## src/rtl/alu_seq_pkg.sv

```systemverilog
// rtl/alu_seq_pkg.sv - op codes, funct3 values and encodings shared by alu_op_sequencer
// ALU_OP_SEQUENCER_SRA_EN widens the pass counter for the three-pass SRA build.
package alu_seq_pkg;

   localparam logic [3:0] ALU_AND  = 4'b0000;
   localparam logic [3:0] ALU_OR   = 4'b0001;
   localparam logic [3:0] ALU_ADD  = 4'b0010;
   localparam logic [3:0] ALU_SUB  = 4'b0110;
   localparam logic [3:0] ALU_LTU  = 4'b0111;
   localparam logic [3:0] ALU_NOR  = 4'b1100;
   localparam logic [3:0] ALU_SLL  = 4'b1000;
   localparam logic [3:0] ALU_SRL  = 4'b1001;
   localparam logic [3:0] ALU_XOR  = 4'b1010;
   localparam logic [3:0] ALU_PASS = 4'b1111;

   localparam logic [2:0] F3_ADD  = 3'b000;
   localparam logic [2:0] F3_SLL  = 3'b001;
   localparam logic [2:0] F3_SLT  = 3'b010;
   localparam logic [2:0] F3_SLTU = 3'b011;
   localparam logic [2:0] F3_XOR  = 3'b100;
   localparam logic [2:0] F3_SR   = 3'b101;
   localparam logic [2:0] F3_OR   = 3'b110;
   localparam logic [2:0] F3_AND  = 3'b111;

   localparam logic [31:0] SIGN_FLIP = 32'h8000_0000;

`ifdef ALU_OP_SEQUENCER_SRA_EN
   localparam int PASS_W = 2;
`else
   localparam int PASS_W = 1;
`endif

   typedef enum logic [1:0] {ST_IDLE = 2'd0, ST_EXEC = 2'd1, ST_DONE = 2'd2} state_t;
   typedef enum logic [1:0] {X_RAW, X_FLIP, X_ONES, X_TEMP} x_sel_t;
   typedef enum logic [2:0] {Y_RAW, Y_FLIP, Y_SHAMT, Y_INV_SHAMT, Y_ALU} y_sel_t;

endpackage

```

## src/rtl/alu_seq_decode.sv

```systemverilog
// rtl/alu_seq_decode.sv - maps funct3/funct7 and pass index onto an ALU op and operand selects
// ALU_OP_SEQUENCER_SRA_EN adds the pass/sign inputs that drive the SRA micro-sequence.
module alu_seq_decode
   import alu_seq_pkg::*;
(
   input  logic [2:0]        funct3,
   input  logic              funct7_b5,
   input  logic              is_imm,
`ifdef ALU_OP_SEQUENCER_SRA_EN
   input  logic [PASS_W-1:0] pass,
   input  logic              x_msb,
`endif
   output logic [3:0]        operation,
   output x_sel_t            x_sel,
   output y_sel_t            y_sel,
   output logic              last_pass
);

   always_comb begin
      operation = ALU_PASS;
      x_sel     = X_RAW;
      y_sel     = Y_RAW;
      last_pass = 1'b1;
      case (funct3)
         F3_ADD:  operation = (!is_imm && funct7_b5) ? ALU_SUB : ALU_ADD;
         F3_SLL:  begin operation = ALU_SLL; y_sel = Y_SHAMT; end
         // Flipping both sign bits turns a signed compare into an unsigned one.
         F3_SLT:  begin operation = ALU_LTU; x_sel = X_FLIP; y_sel = Y_FLIP; end
         F3_SLTU: operation = ALU_LTU;
         F3_XOR:  operation = ALU_XOR;
         F3_SR: begin
            operation = ALU_SRL;
            y_sel     = Y_SHAMT;
`ifdef ALU_OP_SEQUENCER_SRA_EN
            // Negative SRA: logical shift, then OR in a mask of ones built by a left shift.
            if (funct7_b5 && x_msb) begin
               last_pass = 1'b0;
               if (pass == 2'd1) begin
                  operation = ALU_SLL;
                  x_sel     = X_ONES;
                  y_sel     = Y_INV_SHAMT;
               end else if (pass == 2'd2) begin
                  operation = ALU_OR;
                  x_sel     = X_TEMP;
                  y_sel     = Y_ALU;
                  last_pass = 1'b1;
               end
            end
`endif
         end
         F3_OR:   operation = ALU_OR;
         F3_AND:  operation = ALU_AND;
         default: operation = ALU_PASS;
      endcase
   end

endmodule

```

## src/rtl/alu_op_sequencer.sv

```systemverilog
// rtl/alu_op_sequencer.sv - sequences RV32I reg/imm arithmetic through an external combinational ALU
// ALU_OP_SEQUENCER_SRA_EN enables the multi-pass arithmetic right shift.
module alu_op_sequencer
   import alu_seq_pkg::*;
#(
   parameter int XLEN    = 32,
   parameter int SHAMT_W = 5
)(
   input  logic            clk,
   input  logic            rst_n,
   input  logic            req_valid,
   output logic            req_ready,
   input  logic [2:0]      funct3,
   input  logic            funct7_b5,
   input  logic            is_imm,
   input  logic [XLEN-1:0] rs1_val,
   input  logic [XLEN-1:0] rs2_val,
   output logic [3:0]      alu_operation,
   output logic [XLEN-1:0] alu_in_x,
   output logic [XLEN-1:0] alu_in_y,
   input  logic [XLEN-1:0] alu_out_s,
   output logic            rsp_valid,
   input  logic            rsp_ready,
   output logic [XLEN-1:0] rsp_result,
   output logic            rsp_zero
);

   state_t              state;
   logic [PASS_W-1:0]   step;
   logic                last_r;
   logic [2:0]          f3_r;
   logic                f7_r;
   logic                imm_r;
   logic [XLEN-1:0]     x_r;
   logic [XLEN-1:0]     y_r;
`ifdef ALU_OP_SEQUENCER_SRA_EN
   logic [XLEN-1:0]     tmp_r;
`endif
   logic [3:0]          dec_op;
   x_sel_t              dec_x_sel;
   y_sel_t              dec_y_sel;
   logic                dec_last;
   logic [XLEN-1:0]     shamt;
   logic [XLEN-1:0]     x_mux;
   logic [XLEN-1:0]     y_mux;

   alu_seq_decode u_decode (
      .funct3    (f3_r),
      .funct7_b5 (f7_r),
      .is_imm    (imm_r),
`ifdef ALU_OP_SEQUENCER_SRA_EN
      .pass      (step),
      .x_msb     (x_r[XLEN-1]),
`endif
      .operation (dec_op),
      .x_sel     (dec_x_sel),
      .y_sel     (dec_y_sel),
      .last_pass (dec_last)
   );

   assign shamt     = {{(XLEN-SHAMT_W){1'b0}}, y_r[SHAMT_W-1:0]};
   assign req_ready = (state == ST_IDLE);
   assign rsp_valid = (state == ST_DONE);

   always_comb begin
      x_mux = x_r;
      case (dec_x_sel)
         X_FLIP:  x_mux = x_r ^ SIGN_FLIP;
         X_ONES:  x_mux = '1;
`ifdef ALU_OP_SEQUENCER_SRA_EN
         X_TEMP:  x_mux = tmp_r;
`endif
         default: x_mux = x_r;
      endcase
   end

   // Y_INV_SHAMT yields 32 for sh=0 so the ones-mask shifts out completely.
   always_comb begin
      y_mux = y_r;
      case (dec_y_sel)
         Y_FLIP:      y_mux = y_r ^ SIGN_FLIP;
         Y_SHAMT:     y_mux = shamt;
         Y_INV_SHAMT: y_mux = XLEN'(XLEN) - shamt;
         Y_ALU:       y_mux = alu_out_s;
         default:     y_mux = y_r;
      endcase
   end

   // step 0 issues pass 0; each later step captures the previous pass and issues the next.
   always_ff @(posedge clk or negedge rst_n) begin
      if (!rst_n) begin
         state         <= ST_IDLE;
         step          <= '0;
         last_r        <= 1'b0;
         f3_r          <= '0;
         f7_r          <= 1'b0;
         imm_r         <= 1'b0;
         x_r           <= '0;
         y_r           <= '0;
         alu_operation <= ALU_PASS;
         alu_in_x      <= '0;
         alu_in_y      <= '0;
         rsp_result    <= '0;
         rsp_zero      <= 1'b0;
`ifdef ALU_OP_SEQUENCER_SRA_EN
         tmp_r         <= '0;
`endif
      end else begin
         case (state)
            ST_IDLE: begin
               if (req_valid) begin
                  f3_r  <= funct3;
                  f7_r  <= funct7_b5;
                  imm_r <= is_imm;
                  x_r   <= rs1_val;
                  y_r   <= rs2_val;
                  step  <= '0;
                  state <= ST_EXEC;
               end
            end
            ST_EXEC: begin
               if (step != '0 && last_r) begin
                  rsp_result    <= alu_out_s;
                  rsp_zero      <= (alu_out_s == '0);
                  alu_operation <= ALU_PASS;
                  state         <= ST_DONE;
               end else begin
                  alu_operation <= dec_op;
                  alu_in_x      <= x_mux;
                  alu_in_y      <= y_mux;
                  last_r        <= dec_last;
                  step          <= step + 1'b1;
               end
`ifdef ALU_OP_SEQUENCER_SRA_EN
               tmp_r <= alu_out_s;
`endif
            end
            ST_DONE: begin
               if (rsp_ready) state <= ST_IDLE;
            end
            default: state <= ST_IDLE;
         endcase
      end
   end

endmodule

```

## config.mk

```make
export PLATFORM = asap7
export DESIGN_NAME = alu_op_sequencer
export DESIGN_NICKNAME = d
export VERILOG_FILES = /design/src/rtl/alu_seq_pkg.sv /design/src/rtl/alu_seq_decode.sv /design/src/rtl/alu_op_sequencer.sv
export SDC_FILE = /design/constraint.sdc
export NUM_CORES = 1
export LEC_CHECK = 0
export ABC_AREA = 0
export ABC_CLOCK_PERIOD_IN_PS = 370
export BUFFER_PORTS_ARGS = -buffer_cell BUFx2_ASAP7_75t_R
export CORE_ASPECT_RATIO = 2
export CORE_MARGIN = 0.5
export CORE_UTILIZATION = 55
export CORNER = TC
export DETAILED_ROUTE_END_ITERATION = 16
export PLACE_DENSITY = 0.84
export SLEW_MARGIN = 20
export SYNTH_ARGS = -nofsm -noshare
export SYNTH_HDL_FRONTEND = slang
export SYNTH_HIERARCHICAL = 1
export SYNTH_MINIMUM_KEEP_SIZE = 0
export SYNTH_SLANG_ARGS = --single-unit
```

## constraint.sdc

```tcl
# times in ps, capacitances in fF
create_clock -name clk -period 370 [get_ports clk]
set_input_delay 111 -clock clk [delete_from_list [all_inputs] [get_ports clk]]
set_output_delay 111 -clock clk [all_outputs]
set_load 3 [all_outputs]
```

# Word-level counts from Yosys, hierarchy flattened
# Cells that the tools add are included.
# totals
reg_bits	174
inputBits	105
wordCells	65
# classes
n_eq_ne	19
bitwise_logic	3
n_mux	14
n_reduce_logical	14
addsub	2
# ops
cell	count
32-bit one-hot mux with 4 select lines	1
32-bit one-hot mux with 2 select lines	1
32-bit logical NOT	1
4-bit one-hot mux with 7 select lines	1
3-bit equality test (second input constant)	5
3-bit by 2-bit equality test with 1-bit output (second input constant)	4
6-bit by 5-bit subtractor with 7-bit output (first input constant)	1
3-bit by 1-bit equality test with 1-bit output (second input constant)	2
2-bit 2-to-1 mux	3
2-bit != test (second input constant)	3
2-bit one-hot mux with 3 select lines	1
2-bit AND reduction	3
3-bit AND reduction	2
2-bit by 1-bit equality test with 1-bit output (second input constant)	2
2-bit equality test (second input constant)	2
4-bit 2-to-1 mux	1
2-bit one-hot mux with 2 select lines	1
2-bit OR reduction	2
3-bit logical NOT	1
1-bit 2-to-1 mux	3
3-bit 2-to-1 mux	1
1-bit inverter	3
1-bit logical AND	2
2-bit logical NOT	1
5 further kinds	5

# Depth between registers and ports, before layout
# Gate-level depths: netlist (run 1).
# depth
depth_word	5
ltp_mapped	10
mapped_depth_nobuf	8

# Hierarchy
# The synthesis (run 1) kept the hierarchy.
# by_module_without_submodules
mod	seq_area_each_um2	area_per_inst_um2	instances	cells_each
alu_op_sequencer	65.960	112.120	1	711
alu_seq_decode	0.000	1.502	1	18

# Worst setup path after synthesis (run 1)
# Ideal clock, no wire load.
# synth_timing
kind	register to register
startpoint	register f3_r[0]
endpoint	register alu_in_y[1]
synth_period_minus_slack_ps	288.6
t_arrival_ps	264.0
t_required_ps	345.4
slack_ps	81.4
stages_incl_launch_ff	9
n_path_buf	1
cell_sequence	DFFASRHQNx1 -> INVx1 -> NOR2x2 -> AND2x2 -> BUFx2 -> AND3x1 -> OR2x2 -> OA211x2 -> AOI21x1
# synth_between
elab_chain_len	5
elab_cells_between_ends	10
# synth_rtl
item	line_no	text
from (decl)	alu_op_sequencer.sv:31	logic [2:0] f3_r;
from (signal assigned)	alu_op_sequencer.sv:112	f3_r <= funct3;
3-bit by 1-bit equality test with 1-bit output / 3-bit equality test (equally long branches)	alu_seq_decode.sv:24	case (funct3)
2-bit OR reduction (no line)	-	
2-bit one-hot mux with 2 select lines *	alu_seq_decode.sv:24	
named net dec_y_sel[0]	alu_op_sequencer.sv:41	y_sel_t dec_y_sel;
3-bit equality test (tied with other cells)	alu_op_sequencer.sv:80	case (dec_y_sel)
32-bit one-hot mux with 4 select lines *	alu_op_sequencer.sv:80	
to (signal assigned)	alu_op_sequencer.sv:130	alu_in_y <= y_mux;
to (decl)	alu_op_sequencer.sv:20	output logic [XLEN-1:0] alu_in_y,
# Mark *: on every way through the listed nets, which the timed path passes. The rest lies on a longest branch.
# A chain may end at the register's enable or synchronous reset.

# Worst setup path in the final report (run 1)
# layout_timing
startpoint	register state[1]
endpoint	output rsp_valid
# layout_between
elab_chain_len	1
# layout_rtl
item	line_no	text
from (decl)	alu_op_sequencer.sv:28	state_t state;
from (signal assigned)	alu_op_sequencer.sv:92	state <= ST_IDLE;
from (signal assigned)	alu_op_sequencer.sv:118	state <= ST_EXEC;
from (signal assigned)	alu_op_sequencer.sv:126	state <= ST_DONE;
2-bit equality test	alu_op_sequencer.sv:63	assign rsp_valid = (state == ST_DONE);
to (decl)	alu_op_sequencer.sv:22	output logic rsp_valid,
# Every way passes these cells.

==> impl_summary.md, run 1 <==
Status
The run finished with clean final reports.

STA
Across all setup checks in the final design, the least slack found is 31.76 ps. The number of slew-limit violations in the final report is 0. The total of endpoints with negative setup slack in the final report is 0. The final hold violation count is 0. The share of the clock period used by the worst path after layout is 91.42%.

Setup repair after global routing left no endpoint under its margin. The slew at the pin closest to its max-slew limit is 134.7 ps. The aggregate negative setup slack is 0 ps. The worst max-slew margin expressed relative to the limit is 57.90%. The top achievable clock speed is 2956 MHz. The clock arrives with 5.953 ps of skew. The clock period minus final worst setup slack is 338.2 ps.

Finish
The total inserted antenna cells is 0. Cells with a size suffix above 1 make up 27.66% of the layout. The post-route non-filler standard cell count is 1,260.

At the end of the flow, the number of nets in the layout was 1,202. The final instance area is 143.6 um^2. At the end of the flow the core is filled with cells to 70.25%.

The area growth from synthesis to layout is 26.42%.

Synth
DFFASRHQNx1_ASAP7_75t_R takes more of the synthesized area than any other cell. The number of flip-flops and latches in the synthesized netlist is 174. The share of the Yosys chip area taken by registers is 58.05%. Of the post-synthesis cell area, the dominant cell type holds 58.05%.

Sorting the synthesized cells by area gives the leading types as DFFASRHQNx1_ASAP7_75t_R 58%, AO21x1_ASAP7_75t_R 8.1%, NOR2x1_ASAP7_75t_R 8.1%. The number of warnings reported in the yosys synthesis log is 33. The gate count of the mapped netlist is 729. The summed instance area of the synthesized netlist is 113.6 um^2. The synthesized netlist contains 34 unique library cells. The synthesized area per cell is 0.1559 um^2.

Global route
The global-route total usage across every layer is 11.89%. The global-route wire length before repair is 3644 um. The total congestion overflow after global routing is 0. The maximum number of pins on one net before global-route repair is 71. The via count of the first global-routing pass came to 7,479.

Route
The first-pass iteration count of the detailed router is 4. The detailed router put a total of 750 um of wire on M2. The post-detailed-route via-to-cell ratio is 6.158. The number of nets still failing antenna checks after routing is 0. In this run, the number of DRC markers left after iteration 0 of detailed routing was 188. The routed length on M4 is 285 um. After detailed routing, the average wire length per cell comes to 1.762 um. Wire segments on M3 add up to 1081 um in the final route. In the routed design, unresolved DRC markers number 0. The final routed wirelength across all metal layers is 2220 um. The routed via count is 7,759.

Flow run
The total of max-cap violations is 0.

Clocking
The H-tree depth is 4. The number of post-CTS setup repair buffers is 0. The number of buffers on the longest clock path is 2.

TritonCTS built the clock tree. The clock-pin transition on the worst setup and hold timing paths is 18 ps. Buffers inserted during clock tree synthesis total 17.

The number of buffers inserted by hold repair at cts is 0. After clock tree synthesis, the repair step resized 0 gates. CTS placed an instance of BUFx4_ASAP7_75t_R at the clock tree root.

Counting every sink on the clock net gives 174. The latest clock arrival within the worst-skew pair is 85 ps.

Worst setup path
The path type of the worst setup path is reg2out. The endpoint of the worst register-to-register path is rsp_result[17]$_DFFE_PN0P_. Data on the critical path arrives at its endpoint at 227 ps.

The slack of the worst reg-to-reg path is 74 ps. The critical path launch point type is a flip-flop. The largest driver fanout on the critical path is 5. The logic depth of the worst register-to-register path is 6.

The worst register-to-register path begins at state[0]$_DFFE_PN0P_. The required time of the critical path is 259 ps. The worst setup path is captured at an output port.

Hold path
The path category of the worst min-delay check is in2reg. Along the worst hold path, the cell count comes to 2. The endpoint of the worst hold-timing path is y_r[30]$_DFFE_PN0P_.

The start point of the worst hold path is rs2_val[30].

Placed design
After detailed placement, the total cell area comes to 138.6 um^2. The cell count after placement is 1,228. The number of I/O port buffers is 207. The estimated wirelength of the detail-placed design is 1602 um. The final RePlAce weighted congestion is 0.5599. The minimum setup slack after placement is 45.71 ps.

Pwr
The cell area power density is 21,090 nW/um^2. The worst IR drop on VDD is 8.593 mV. The leakage power figure is 87.02 nW.

Floorplan
The initial utilization of the core area, before any placement, comes to 55.57%. The floorplan has 75 rows. The number of I/O pins is 208. Measured along the x axis, the die boundary spans 11.16 um. From bottom edge to top edge, the die measures 21.33 um. The core area is 204.5 um^2. The die covers 238.1 um^2.
[synth_stat cells]
cell	count
NOR2x2_ASAP7_75t_R	1
INVx1_ASAP7_75t_R	145
AO21x1_ASAP7_75t_R	105
TIELOx1_ASAP7_75t_R	1
TIEHIx1_ASAP7_75t_R	2
OA21x2_ASAP7_75t_R	27
OR4x1_ASAP7_75t_R	6
AND4x1_ASAP7_75t_R	2
DFFASRHQNx1_ASAP7_75t_R	174
OAI21x1_ASAP7_75t_R	2
AO221x1_ASAP7_75t_R	25
NOR2x1_ASAP7_75t_R	105
INVx2_ASAP7_75t_R	1
OA22x2_ASAP7_75t_R	5
AOI21x1_ASAP7_75t_R	8
NAND2x1_ASAP7_75t_R	5
OR5x1_ASAP7_75t_R	4
AND2x4_ASAP7_75t_R	2
OR3x1_ASAP7_75t_R	2
XOR2x2_ASAP7_75t_R	2
BUFx3_ASAP7_75t_R	17
AO221x2_ASAP7_75t_R	1
AO32x1_ASAP7_75t_R	4
OA211x2_ASAP7_75t_R	5
BUFx4f_ASAP7_75t_R	2
OR2x2_ASAP7_75t_R	2
AOI22x1_ASAP7_75t_R	35
XNOR2x1_ASAP7_75t_R	1
BUFx6f_ASAP7_75t_R	3
XNOR2x2_ASAP7_75t_R	2
BUFx2_ASAP7_75t_R	23
AND2x2_ASAP7_75t_R	6
AND3x1_ASAP7_75t_R	3
AND3x4_ASAP7_75t_R	1
[how the worst max path moves through the flow]
stage,from,slack (ps),to,cells after the start
after detailed placement,alu_out_s[15],46,rsp_zero$_DFFE_PN0P_,6
final,state[1]$_DFFE_PN0P_,32,rsp_valid,3
after global routing,state[1]$_DFFE_PN0P_,21,rsp_valid,3
after floorplan,f3_r[0]$_DFFE_PN0P_,81,alu_in_y[1]$_DFFE_PN0P_,8
after global placement,alu_out_s[15],46,rsp_zero$_DFFE_PN0P_,6
after CTS,state[1]$_DFFE_PN0P_,29,rsp_valid,3
[logic make-up after synthesis]
logic type	share of synthesized area (%)
buffers and inverters	9.008
other	0.1155
AOI/OAI and AO/OA	20.94
and+or+nand+nor	11.16
xor gates and xnor gates	0.7186
DFF	58.05
[registers in the layout, indices dropped and copies added, names as in the netlist, 2 cells and up]
signal	flops
state	2
alu_in_y	32
f3_r	3
alu_in_x	32
x_r	32
rsp_result	32
y_r	32
alu_operation	4
[cell type report]
type | count | area (um^2)
well taps | 150 | 4.374
inverters | 146 | 6.401
tie cells | 177 | 7.742
repair buffers | 220 | 16.80
clock buffers | 24 | 4.418
clock inverters | 8 | 0.6561
fillers | 1046 | 60.84
multi-input cells | 361 | 37.30
flip-flops and latches | 174 | 65.96
[worst max-delay path: stages, from the launching register on]
cell	delay, ps
DFFASRHQNx1_ASAP7_75t_R	74
INVx1_ASAP7_75t_R	19
AND2x2_ASAP7_75t_R	24
BUFx2_ASAP7_75t_R	24
[through the flow]
| stage | power (mW) | hold WS, ps |
|---|---|---|
| floorplan | 2.307 | 55.21 |
| global placement | 2.558 | 56.83 |
| detailed placement | 2.580 | 57.17 |
| CTS | 3.032 | 42.01 |
| global route | 3.138 | 38.39 |
| finish | 3.030 | 44.48 |
[cells in the final DEF, fill, tap and decap left out, drive strengths merged, types with 3 or more instances in the layout]
cell type / netlist / routed
AO221: 26 / 26
XNOR2: 3 / 3
OA22: 5 / 5
INV: 146 / 154
AOI22: 35 / 35
AO21: 105 / 105
NAND2: 5 / 5
AOI21: 8 / 8
TIEHI: 2 / 175
AO32: 4 / 4
OA211: 5 / 5
OR5: 4 / 4
AND3: 4 / 4
AND2: 8 / 8
DFFASRHQN: 174 / 174
NOR2: 106 / 106
BUF: 45 / 244
OR4: 6 / 6
OA21: 27 / 27
[metal layers]
metal / up-vias / global-route usage [%] / part of all wire (%)
M1: 2917 / - / -
M2: 4145 / 27.58 / 34
M3: 595 / 22.81 / 49
M4: 102 / 4.318 / 13
M5: 0 / 4.610 / 4.6
M6: 0 / 0 / 0
M7: - / 0 / 0
[where the power goes]
group	switching, mW	internal [mW]
combinational	0.773	0.642
sequential	0.198	0.963
clock	0.204	0.250
total	1.17	1.86
(Power assumes the default switching activity.)
==> run 2: changes to the inputs <==
--- a/config.mk
+++ b/config.mk
@@ -10,10 +10,12 @@
 export BUFFER_PORTS_ARGS = -buffer_cell BUFx2_ASAP7_75t_R
 export CORE_ASPECT_RATIO = 2
 export CORE_MARGIN = 0.5
-export CORE_UTILIZATION = 55
+export CORE_UTILIZATION = 56
 export CORNER = TC
+export CTS_BUF_LIST = BUFx4_ASAP7_75t_R
 export DETAILED_ROUTE_END_ITERATION = 16
-export PLACE_DENSITY = 0.84
+export GPL_ROUTABILITY_DRIVEN = 1
+export PLACE_DENSITY = 0.85
 export SLEW_MARGIN = 20
 export SYNTH_ARGS = -nofsm -noshare
 export SYNTH_HDL_FRONTEND = slang
==> impl_summary.md, run 2 (synthesis results as in run 1) <==
Worst setup path
The largest driver fanout on the critical path is 5 (unchanged). Broken down by cell family, the worst path's largest delay share belongs to flip-flops. The slowest stage of the critical path is the DFFASRHQNx1_ASAP7_75t_R cell. The buffers plus inverters on the worst setup path came to 2 (unchanged). The critical path data arrival time came to 226 ps (about the same).

The critical path ends at rsp_valid. The endpoint of the worst register-to-register path is alu_in_x[9]$_DFFE_PN0P_. The required time of the critical path is 259 ps (about the same).

The critical path launch point type is a flip-flop. The path type of the worst setup path is reg2out. The number of logic stages on the critical path including buffering is 3 (unchanged).

Traced cell by cell, the critical path runs through INVx1 > AND2x2 > BUFx2. The start point of the critical path is state[1]$_DFFE_PN0P_. The logic depth of the worst register-to-register path is 6 (unchanged). The launch instance of the worst register-to-register path is state[0]$_DFFE_PN0P_. The largest stage delay on the critical path came to 80 ps (+6 ps).

The slack of the worst reg-to-reg path came to 68 ps (-6 ps). STA classifies the critical path endpoint as an output port.

Placed design
The number of I/O port buffers came to 207 (unchanged). The post-placement cell area is 138.7 um^2 (+0.13%). The estimated wirelength of the detail-placed design came to 1668 um (+4.1%). The final RePlAce weighted congestion was 0.5464 (-2.4%). The cell count after placement is 1,228 (unchanged).

Floorplan
The standard-cell row count is 74 (-1.3%). The core area is 199.6 um^2 (-2.4%). The effective utilization at floorplan is 56.92% (+1.4 points). The horizontal die dimension is 11.07 um (-0.82%). The number of I/O pins is 208 (unchanged). The vertical die dimension was 21.14 um (-0.85%).

The die footprint is 234.1 um^2 (-1.7%).

STA
The worst max-slew margin expressed relative to the limit is 49.01% (-8.9 points). The top achievable clock speed is 2964 MHz (+0.24%). The clock period minus final worst setup slack was 337.4 ps (-0.8097 ps).

The final hold violation count came to 0 (unchanged). The post-route clock skew is 7.009 ps (+1.056 ps). The number of slew-limit violations in the final report came to 0 (unchanged). The total of endpoints with negative setup slack in the final report came to 0 (unchanged). The share of the clock period used by the worst path after layout is 91.20% (-0.22 points).

The aggregate negative setup slack came to 0 ps (unchanged). Setup repair after global routing left no endpoint under its margin. The slew at the pin closest to its max-slew limit was 163.2 ps (+28.46 ps).

Finish
The fraction of final layout cells sized beyond drive strength 1 is 27.72% (+0.065 points). The final instance area is 141.6 um^2 (-1.4%). The final layout net count came to 1,204 (+0.17%). The post-synthesis to final-layout area growth is 24.61%.

The post-route non-filler standard cell count was 1,259 (-0.079%). The library cell used most frequently in the layout, excluding fill and tap cells, is BUFx2_ASAP7_75t_R. The final core utilization is 70.94% (+0.69 points). The number of inserted filler cells in the final layout came to 1,091 (+4.3%).

In the layout the commonest cells are 206 x BUFx2_ASAP7_75t_R, 175 x TIEHIx1_ASAP7_75t_R, 174 x DFFASRHQNx1_ASAP7_75t_R. The total inserted antenna cells came to 0 (unchanged).

Clocking
The number of buffers on the longest clock path is 2 (unchanged). The clock-pin transition on the worst setup and hold timing paths came to 27 ps (+9 ps). The quantity of gates resized following cts is 0 (unchanged). The TritonCTS clock tree is built. The latest clock arrival within the worst-skew pair is 80 ps (-6 ps). The number of buffers inserted by hold repair at cts came to 0 (unchanged). The number of buffers created by CTS is 17 (unchanged).

The number of post-CTS setup repair buffers is 0 (unchanged). The H-tree depth is 4 (unchanged). The CTS sink count was 174 (unchanged). The buffer type at the clock tree root is BUFx4_ASAP7_75t_R.

Hold path
The worst hold path belongs to the class in2async.

Route
The number of remaining DRC errors is 0 (unchanged). The post-detailed-route via-to-cell ratio is 6.326 (+2.7%). The violation count after the first detailed-routing iteration was 241 (+28%). The number of nets still failing antenna checks after routing was 0 (unchanged).

The final routed wirelength across all metal layers came to 2267 um (+2.1%). The first-pass iteration count of the detailed router is 4 (unchanged). The wire length per cell is 1.801 um (+2.2%). The routed via count is 7,964 (+2.6%).

Global route
The total congestion overflow after global routing is 0 (unchanged). The via count of the first global-routing pass is 7,686 (+2.8%). The maximum number of pins on one net before global-route repair is 73 (+2.8%). The global-route total usage across every layer came to 12.29% (+0.40 points). The global-route wire length before repair was 3712 um (+1.9%).

Pwr
The cell area power density is 20,360 nW/um^2 (-3.5%). The total power draw is 2.882 mW (-4.9%). The leakage power figure was 83.50 nW (-4.0%). The worst IR drop on VDD came to 6.882 mV (-20%).

Status
The flow ran to the end, and the final reports show no timing, DRC or antenna violations.

Flow run
The total of max-cap violations is 0 (unchanged).
[run 2: changes by cell type in the layout (fill, tap and decap cells not counted)]
cell                before  now
INVx3_ASAP7_75t_R        4    5
BUFx10_ASAP7_75t_R      17    1
BUFx6f_ASAP7_75t_R       9    8
INVx4_ASAP7_75t_R        3    1
INVx2_ASAP7_75t_R        1    5
BUFx8_ASAP7_75t_R        4    0
BUFx3_ASAP7_75t_R        4    6
BUFx2_ASAP7_75t_R      208  206
BUFx4_ASAP7_75t_R        1   19
INVx6_ASAP7_75t_R        0    1
[run 2: per-stage QoR]
step,hold WS (ps),setup slack [ps]
2_1_floorplan,55.21,81.42
3_3_place_gp,56.97,47.29
3_5_place_dp,57.05,46.43
4_1_cts,40.66,31.06
5_1_grt,25.96,21.21
6_report,33.06,32.57
[run 2: metal layers]
| metal | vias to the layer above | share of wire, % | track usage (%) | wire [um] |
|---|---|---|---|---|
| M1 | 2920 | - | - | - |
| M2 | 4303 | 33 | 27.79 | 752 |
| M3 | 622 | 49 | 23.71 | 1110 |
| M4 | 117 | 13 | 4.787 | 287 |
| M5 | 2 | 5.1 | 4.991 | 116 |
| M6 | 0 | 0 | 0 | 0 |
| M7 | - | 0 | 0 | 0 |
[run 2: worst min path at each step]
stage                             startpoint                  endpoint  slack (ps)  depth (start not counted)
detailed placement   alu_in_x[6]$_DFFE_PN0P_   alu_in_x[6]$_DFFE_PN0P_          57                          1
CTS                                    rst_n  alu_in_x[23]$_DFFE_PN0P_          41                          1
global placement    alu_in_x[29]$_DFFE_PN0P_  alu_in_x[29]$_DFFE_PN0P_          57                          1
finish                                 rst_n  alu_in_x[23]$_DFFE_PN0P_          33                          1
floorplan            alu_in_y[4]$_DFFE_PN0P_   alu_in_y[4]$_DFFE_PN0P_          55                          1
global route                           rst_n  alu_in_x[23]$_DFFE_PN0P_          26                          1
[run 2: final cells by class]
cell class	count	area [um^2]	share of cell area [%]
Clock inverter	12	0.9040	0.6385
Tap cell	148	4.316	3.048
Timing Repair Buffer	222	17.03	12.03
Clock buffer	19	1.939	1.370
Inverter	146	6.401	4.521
Sequential cell	174	65.96	46.59
Multi-Input combinational cell	361	37.30	26.34
Tie cell	177	7.742	5.468
[run 2: where the power goes]
group	internal, mW	switching [mW]	total (mW)
sequential	0.959	0.199	1.16
combinational	0.650	0.782	1.43
clock	0.104	0.189	0.293
total	1.71	1.17	2.88
==> run 3: changes to the inputs <==
--- a/config.mk
+++ b/config.mk
@@ -8,7 +8,6 @@
 export ABC_AREA = 0
 export ABC_CLOCK_PERIOD_IN_PS = 370
 export BUFFER_PORTS_ARGS = -buffer_cell BUFx2_ASAP7_75t_R
-export CORE_ASPECT_RATIO = 2
 export CORE_MARGIN = 0.5
 export CORE_UTILIZATION = 56
 export CORNER = TC
==> impl_summary.md, run 3 (synthesis results as in run 1) <==
Worst setup path
The signal on the critical path passes through INVx1 > AND2x2 > BUFx2. The slowest library cell on the worst path is DFFASRHQNx1_ASAP7_75t_R. The largest driver fanout on the critical path is 5 (unchanged). The number of logic stages on the critical path including buffering was 3 (unchanged). The last element of the critical path is rsp_valid. The critical path data arrival time was 226 ps (about the same). The buffers plus inverters on the worst setup path was 2 (unchanged). The endpoint of the worst register-to-register path is alu_in_y[16]$_DFFE_PN0P_. The worst setup path is captured at an output port.

The launch instance of the worst register-to-register path is f3_r[1]$_DFFE_PN0P_. The critical path launch point type is a flip-flop. The critical path is of the reg2out type.

The critical path's top delay family is flip-flops. The largest stage delay on the critical path came to 80 ps (about the same). The slack of the worst reg-to-reg path came to 71 ps (+3 ps).

The required time of the critical path is 259 ps (about the same). The start point of the critical path is state[1]$_DFFE_PN0P_. The logic depth of the worst register-to-register path is 7 (+1).

Finish
Compared with the post-synthesis result, the final layout area differs by 23.55%. The final instance area was 140.4 um^2 (-0.85%). The post-route non-filler standard cell count was 1,214 (-3.6%). In the layout the commonest cells are 206 x BUFx2_ASAP7_75t_R, 175 x TIEHIx1_ASAP7_75t_R, 174 x DFFASRHQNx1_ASAP7_75t_R. Leaving out fill and tap cells, the most frequent cell in the layout is BUFx2_ASAP7_75t_R.

The total inserted antenna cells is 0 (unchanged). The final layout net count was 1,202 (-0.17%). The final core utilization is 70.40% (-0.53 points). The fraction of final layout cells sized beyond drive strength 1 was 27.66% (-0.065 points).

Route
The violation count after the first detailed-routing iteration is 279 (+16%). The wire length the detailed router placed on M2 came to 727 um (-3.3%). The M3 wire length is 1014 um (-8.6%).

The routed length on M4 is 319 um (+11%). The number of nets still failing antenna checks after routing was 0 (unchanged). The final routed wirelength across all metal layers was 2186 um (-3.6%).

The number of remaining DRC errors is 0 (unchanged). The first-pass iteration count of the detailed router is 4 (unchanged). The post-detailed-route via-to-cell ratio is 6.484 (+2.5%). The wire length per cell is 1.801 um (about the same).

In this run the top signal layer used is M6. The routed via count is 7,871 (-1.2%).

STA
The share of the clock period used by the worst path after layout is 91.11% (about the same). The number of slew-limit violations in the final report is 0 (unchanged). The post-route clock skew is 5.616 ps (-1.392 ps).

The total of endpoints with negative setup slack in the final report came to 0 (unchanged). The final hold violation count came to 0 (unchanged). The clock period minus final worst setup slack is 337.1 ps (-0.3116 ps). Setup repair after global routing left no endpoint under its margin.

The final-layout worst hold slack is 33.21 ps (+0.1524 ps). The aggregate negative setup slack was 0 ps (unchanged). The worst path setup slack after routing is 32.88 ps (+0.3116 ps).

The top achievable clock speed is 2966 MHz (about the same). The worst max-slew margin expressed relative to the limit is 35.44% (-14 points). The slew at the pin closest to its max-slew limit is 206.6 ps (+43.40 ps).

Hold path
The path class of the tightest hold or removal check is in2async.

Global route
The maximum number of pins on one net before global-route repair was 73 (unchanged). The global-route total usage across every layer is 11.68% (-0.60 points). The global-route wire length before repair was 3485 um (-6.1%). The total congestion overflow after global routing is 0 (unchanged). The via count of the first global-routing pass is 7,304 (-5.0%).

Flow run
The total of max-cap violations is 0 (unchanged).

Pwr
The total power draw is 2.869 mW (-0.46%). The leakage power figure was 83.18 nW (-0.38%). The worst IR drop on VDD is 6.892 mV (+0.16%). The cell area power density is 20,440 nW/um^2 (+0.39%).

Floorplan
The core area came to 199.4 um^2 (-0.10%). The vertical die dimension is 15.24 um (-28%). The effective utilization at floorplan came to 56.98% (+0.058 points). The standard-cell row count is 52 (-30%). The number of I/O pins came to 208 (unchanged). The horizontal die dimension is 15.24 um (+38%). The die footprint is 232.4 um^2 (-0.74%).

Placed design
The minimum setup slack after placement came to 52.76 ps (+6.328 ps). The cell count after placement is 1,182 (-3.7%). The final RePlAce weighted congestion was 0.5855 (+7.2%). The estimated wirelength of the detail-placed design is 1602 um (-3.9%). The number of I/O port buffers was 207 (unchanged). The post-placement cell area is 137.2 um^2 (-1.1%).

Clocking
The number of post-CTS setup repair buffers is 0 (unchanged). The latest clock arrival within the worst-skew pair was 76 ps (-3 ps). The CTS sink count was 174 (unchanged). The number of buffers on the longest clock path came to 2 (unchanged). The quantity of gates resized following cts is 0 (unchanged). The number of buffers inserted by hold repair at cts came to 0 (unchanged). The number of buffers created by CTS is 17 (unchanged). The buffer type at the clock tree root is BUFx4_ASAP7_75t_R. TritonCTS built the clock tree. The H-tree depth is 4 (unchanged).

The clock-pin transition on the worst setup and hold timing paths is 28 ps (about the same).

Status
The run finished with clean final reports.
[run 3: report_power, final]
part | leakage [nW] | internal [mW] | switching [mW]
Sequential | 30.8 | 0.958 | 0.200
Clock | 3.47 | 0.104 | 0.200
Combinational | 48.9 | 0.641 | 0.766
Total | 83.2 | 1.70 | 1.17
[run 3: routing by layer]
metal  vias up  global-route usage (%)
M5           4                   4.497
M4         130                   3.833
M6           0                       0
M3         707                   21.55
M2        4112                   28.57
M7           -                       0
M1        2918                       -
[run 3: area by class of cell]
| type | instances | area, um^2 |
|---|---|---|
| Fill cell | 1007 | 59.02 |
| Tap cell | 104 | 3.033 |
| Clock inverter | 14 | 1.371 |
| Sequential cell | 174 | 65.96 |
| Multi-Input combinational cell | 361 | 37.30 |
| Tie cell | 177 | 7.742 |
| Inverter | 146 | 6.401 |
| Timing Repair Buffer | 220 | 16.74 |
| Clock buffer | 18 | 1.837 |
[run 3: how the worst min path moves through the flow]
stage                                  start                         end  slack (ps)  depth (start not counted)
floorplan            alu_in_y[4]$_DFFE_PN0P_     alu_in_y[4]$_DFFE_PN0P_          55                          1
global placement    alu_in_x[28]$_DFFE_PN0P_    alu_in_x[28]$_DFFE_PN0P_          57                          1
detailed placement  alu_in_x[20]$_DFFE_PN0P_    alu_in_x[20]$_DFFE_PN0P_          57                          1
CTS                                    rst_n  rsp_result[24]$_DFFE_PN0P_          46                          1
global route                           rst_n  rsp_result[24]$_DFFE_PN0P_          29                          1
finish                                 rst_n  rsp_result[24]$_DFFE_PN0P_          33                          1
[run 3: worst reg2reg max path: stages (launching register included)]
cell and delay [ps]:
DFFASRHQNx1_ASAP7_75t_R 69, INVx1_ASAP7_75t_R 28, INVx1_ASAP7_75t_R 25, AND2x2_ASAP7_75t_R 32, AOI21x1_ASAP7_75t_R 13, BUFx3_ASAP7_75t_R 37
AO221x2_ASAP7_75t_R 56, OA21x2_ASAP7_75t_R 23
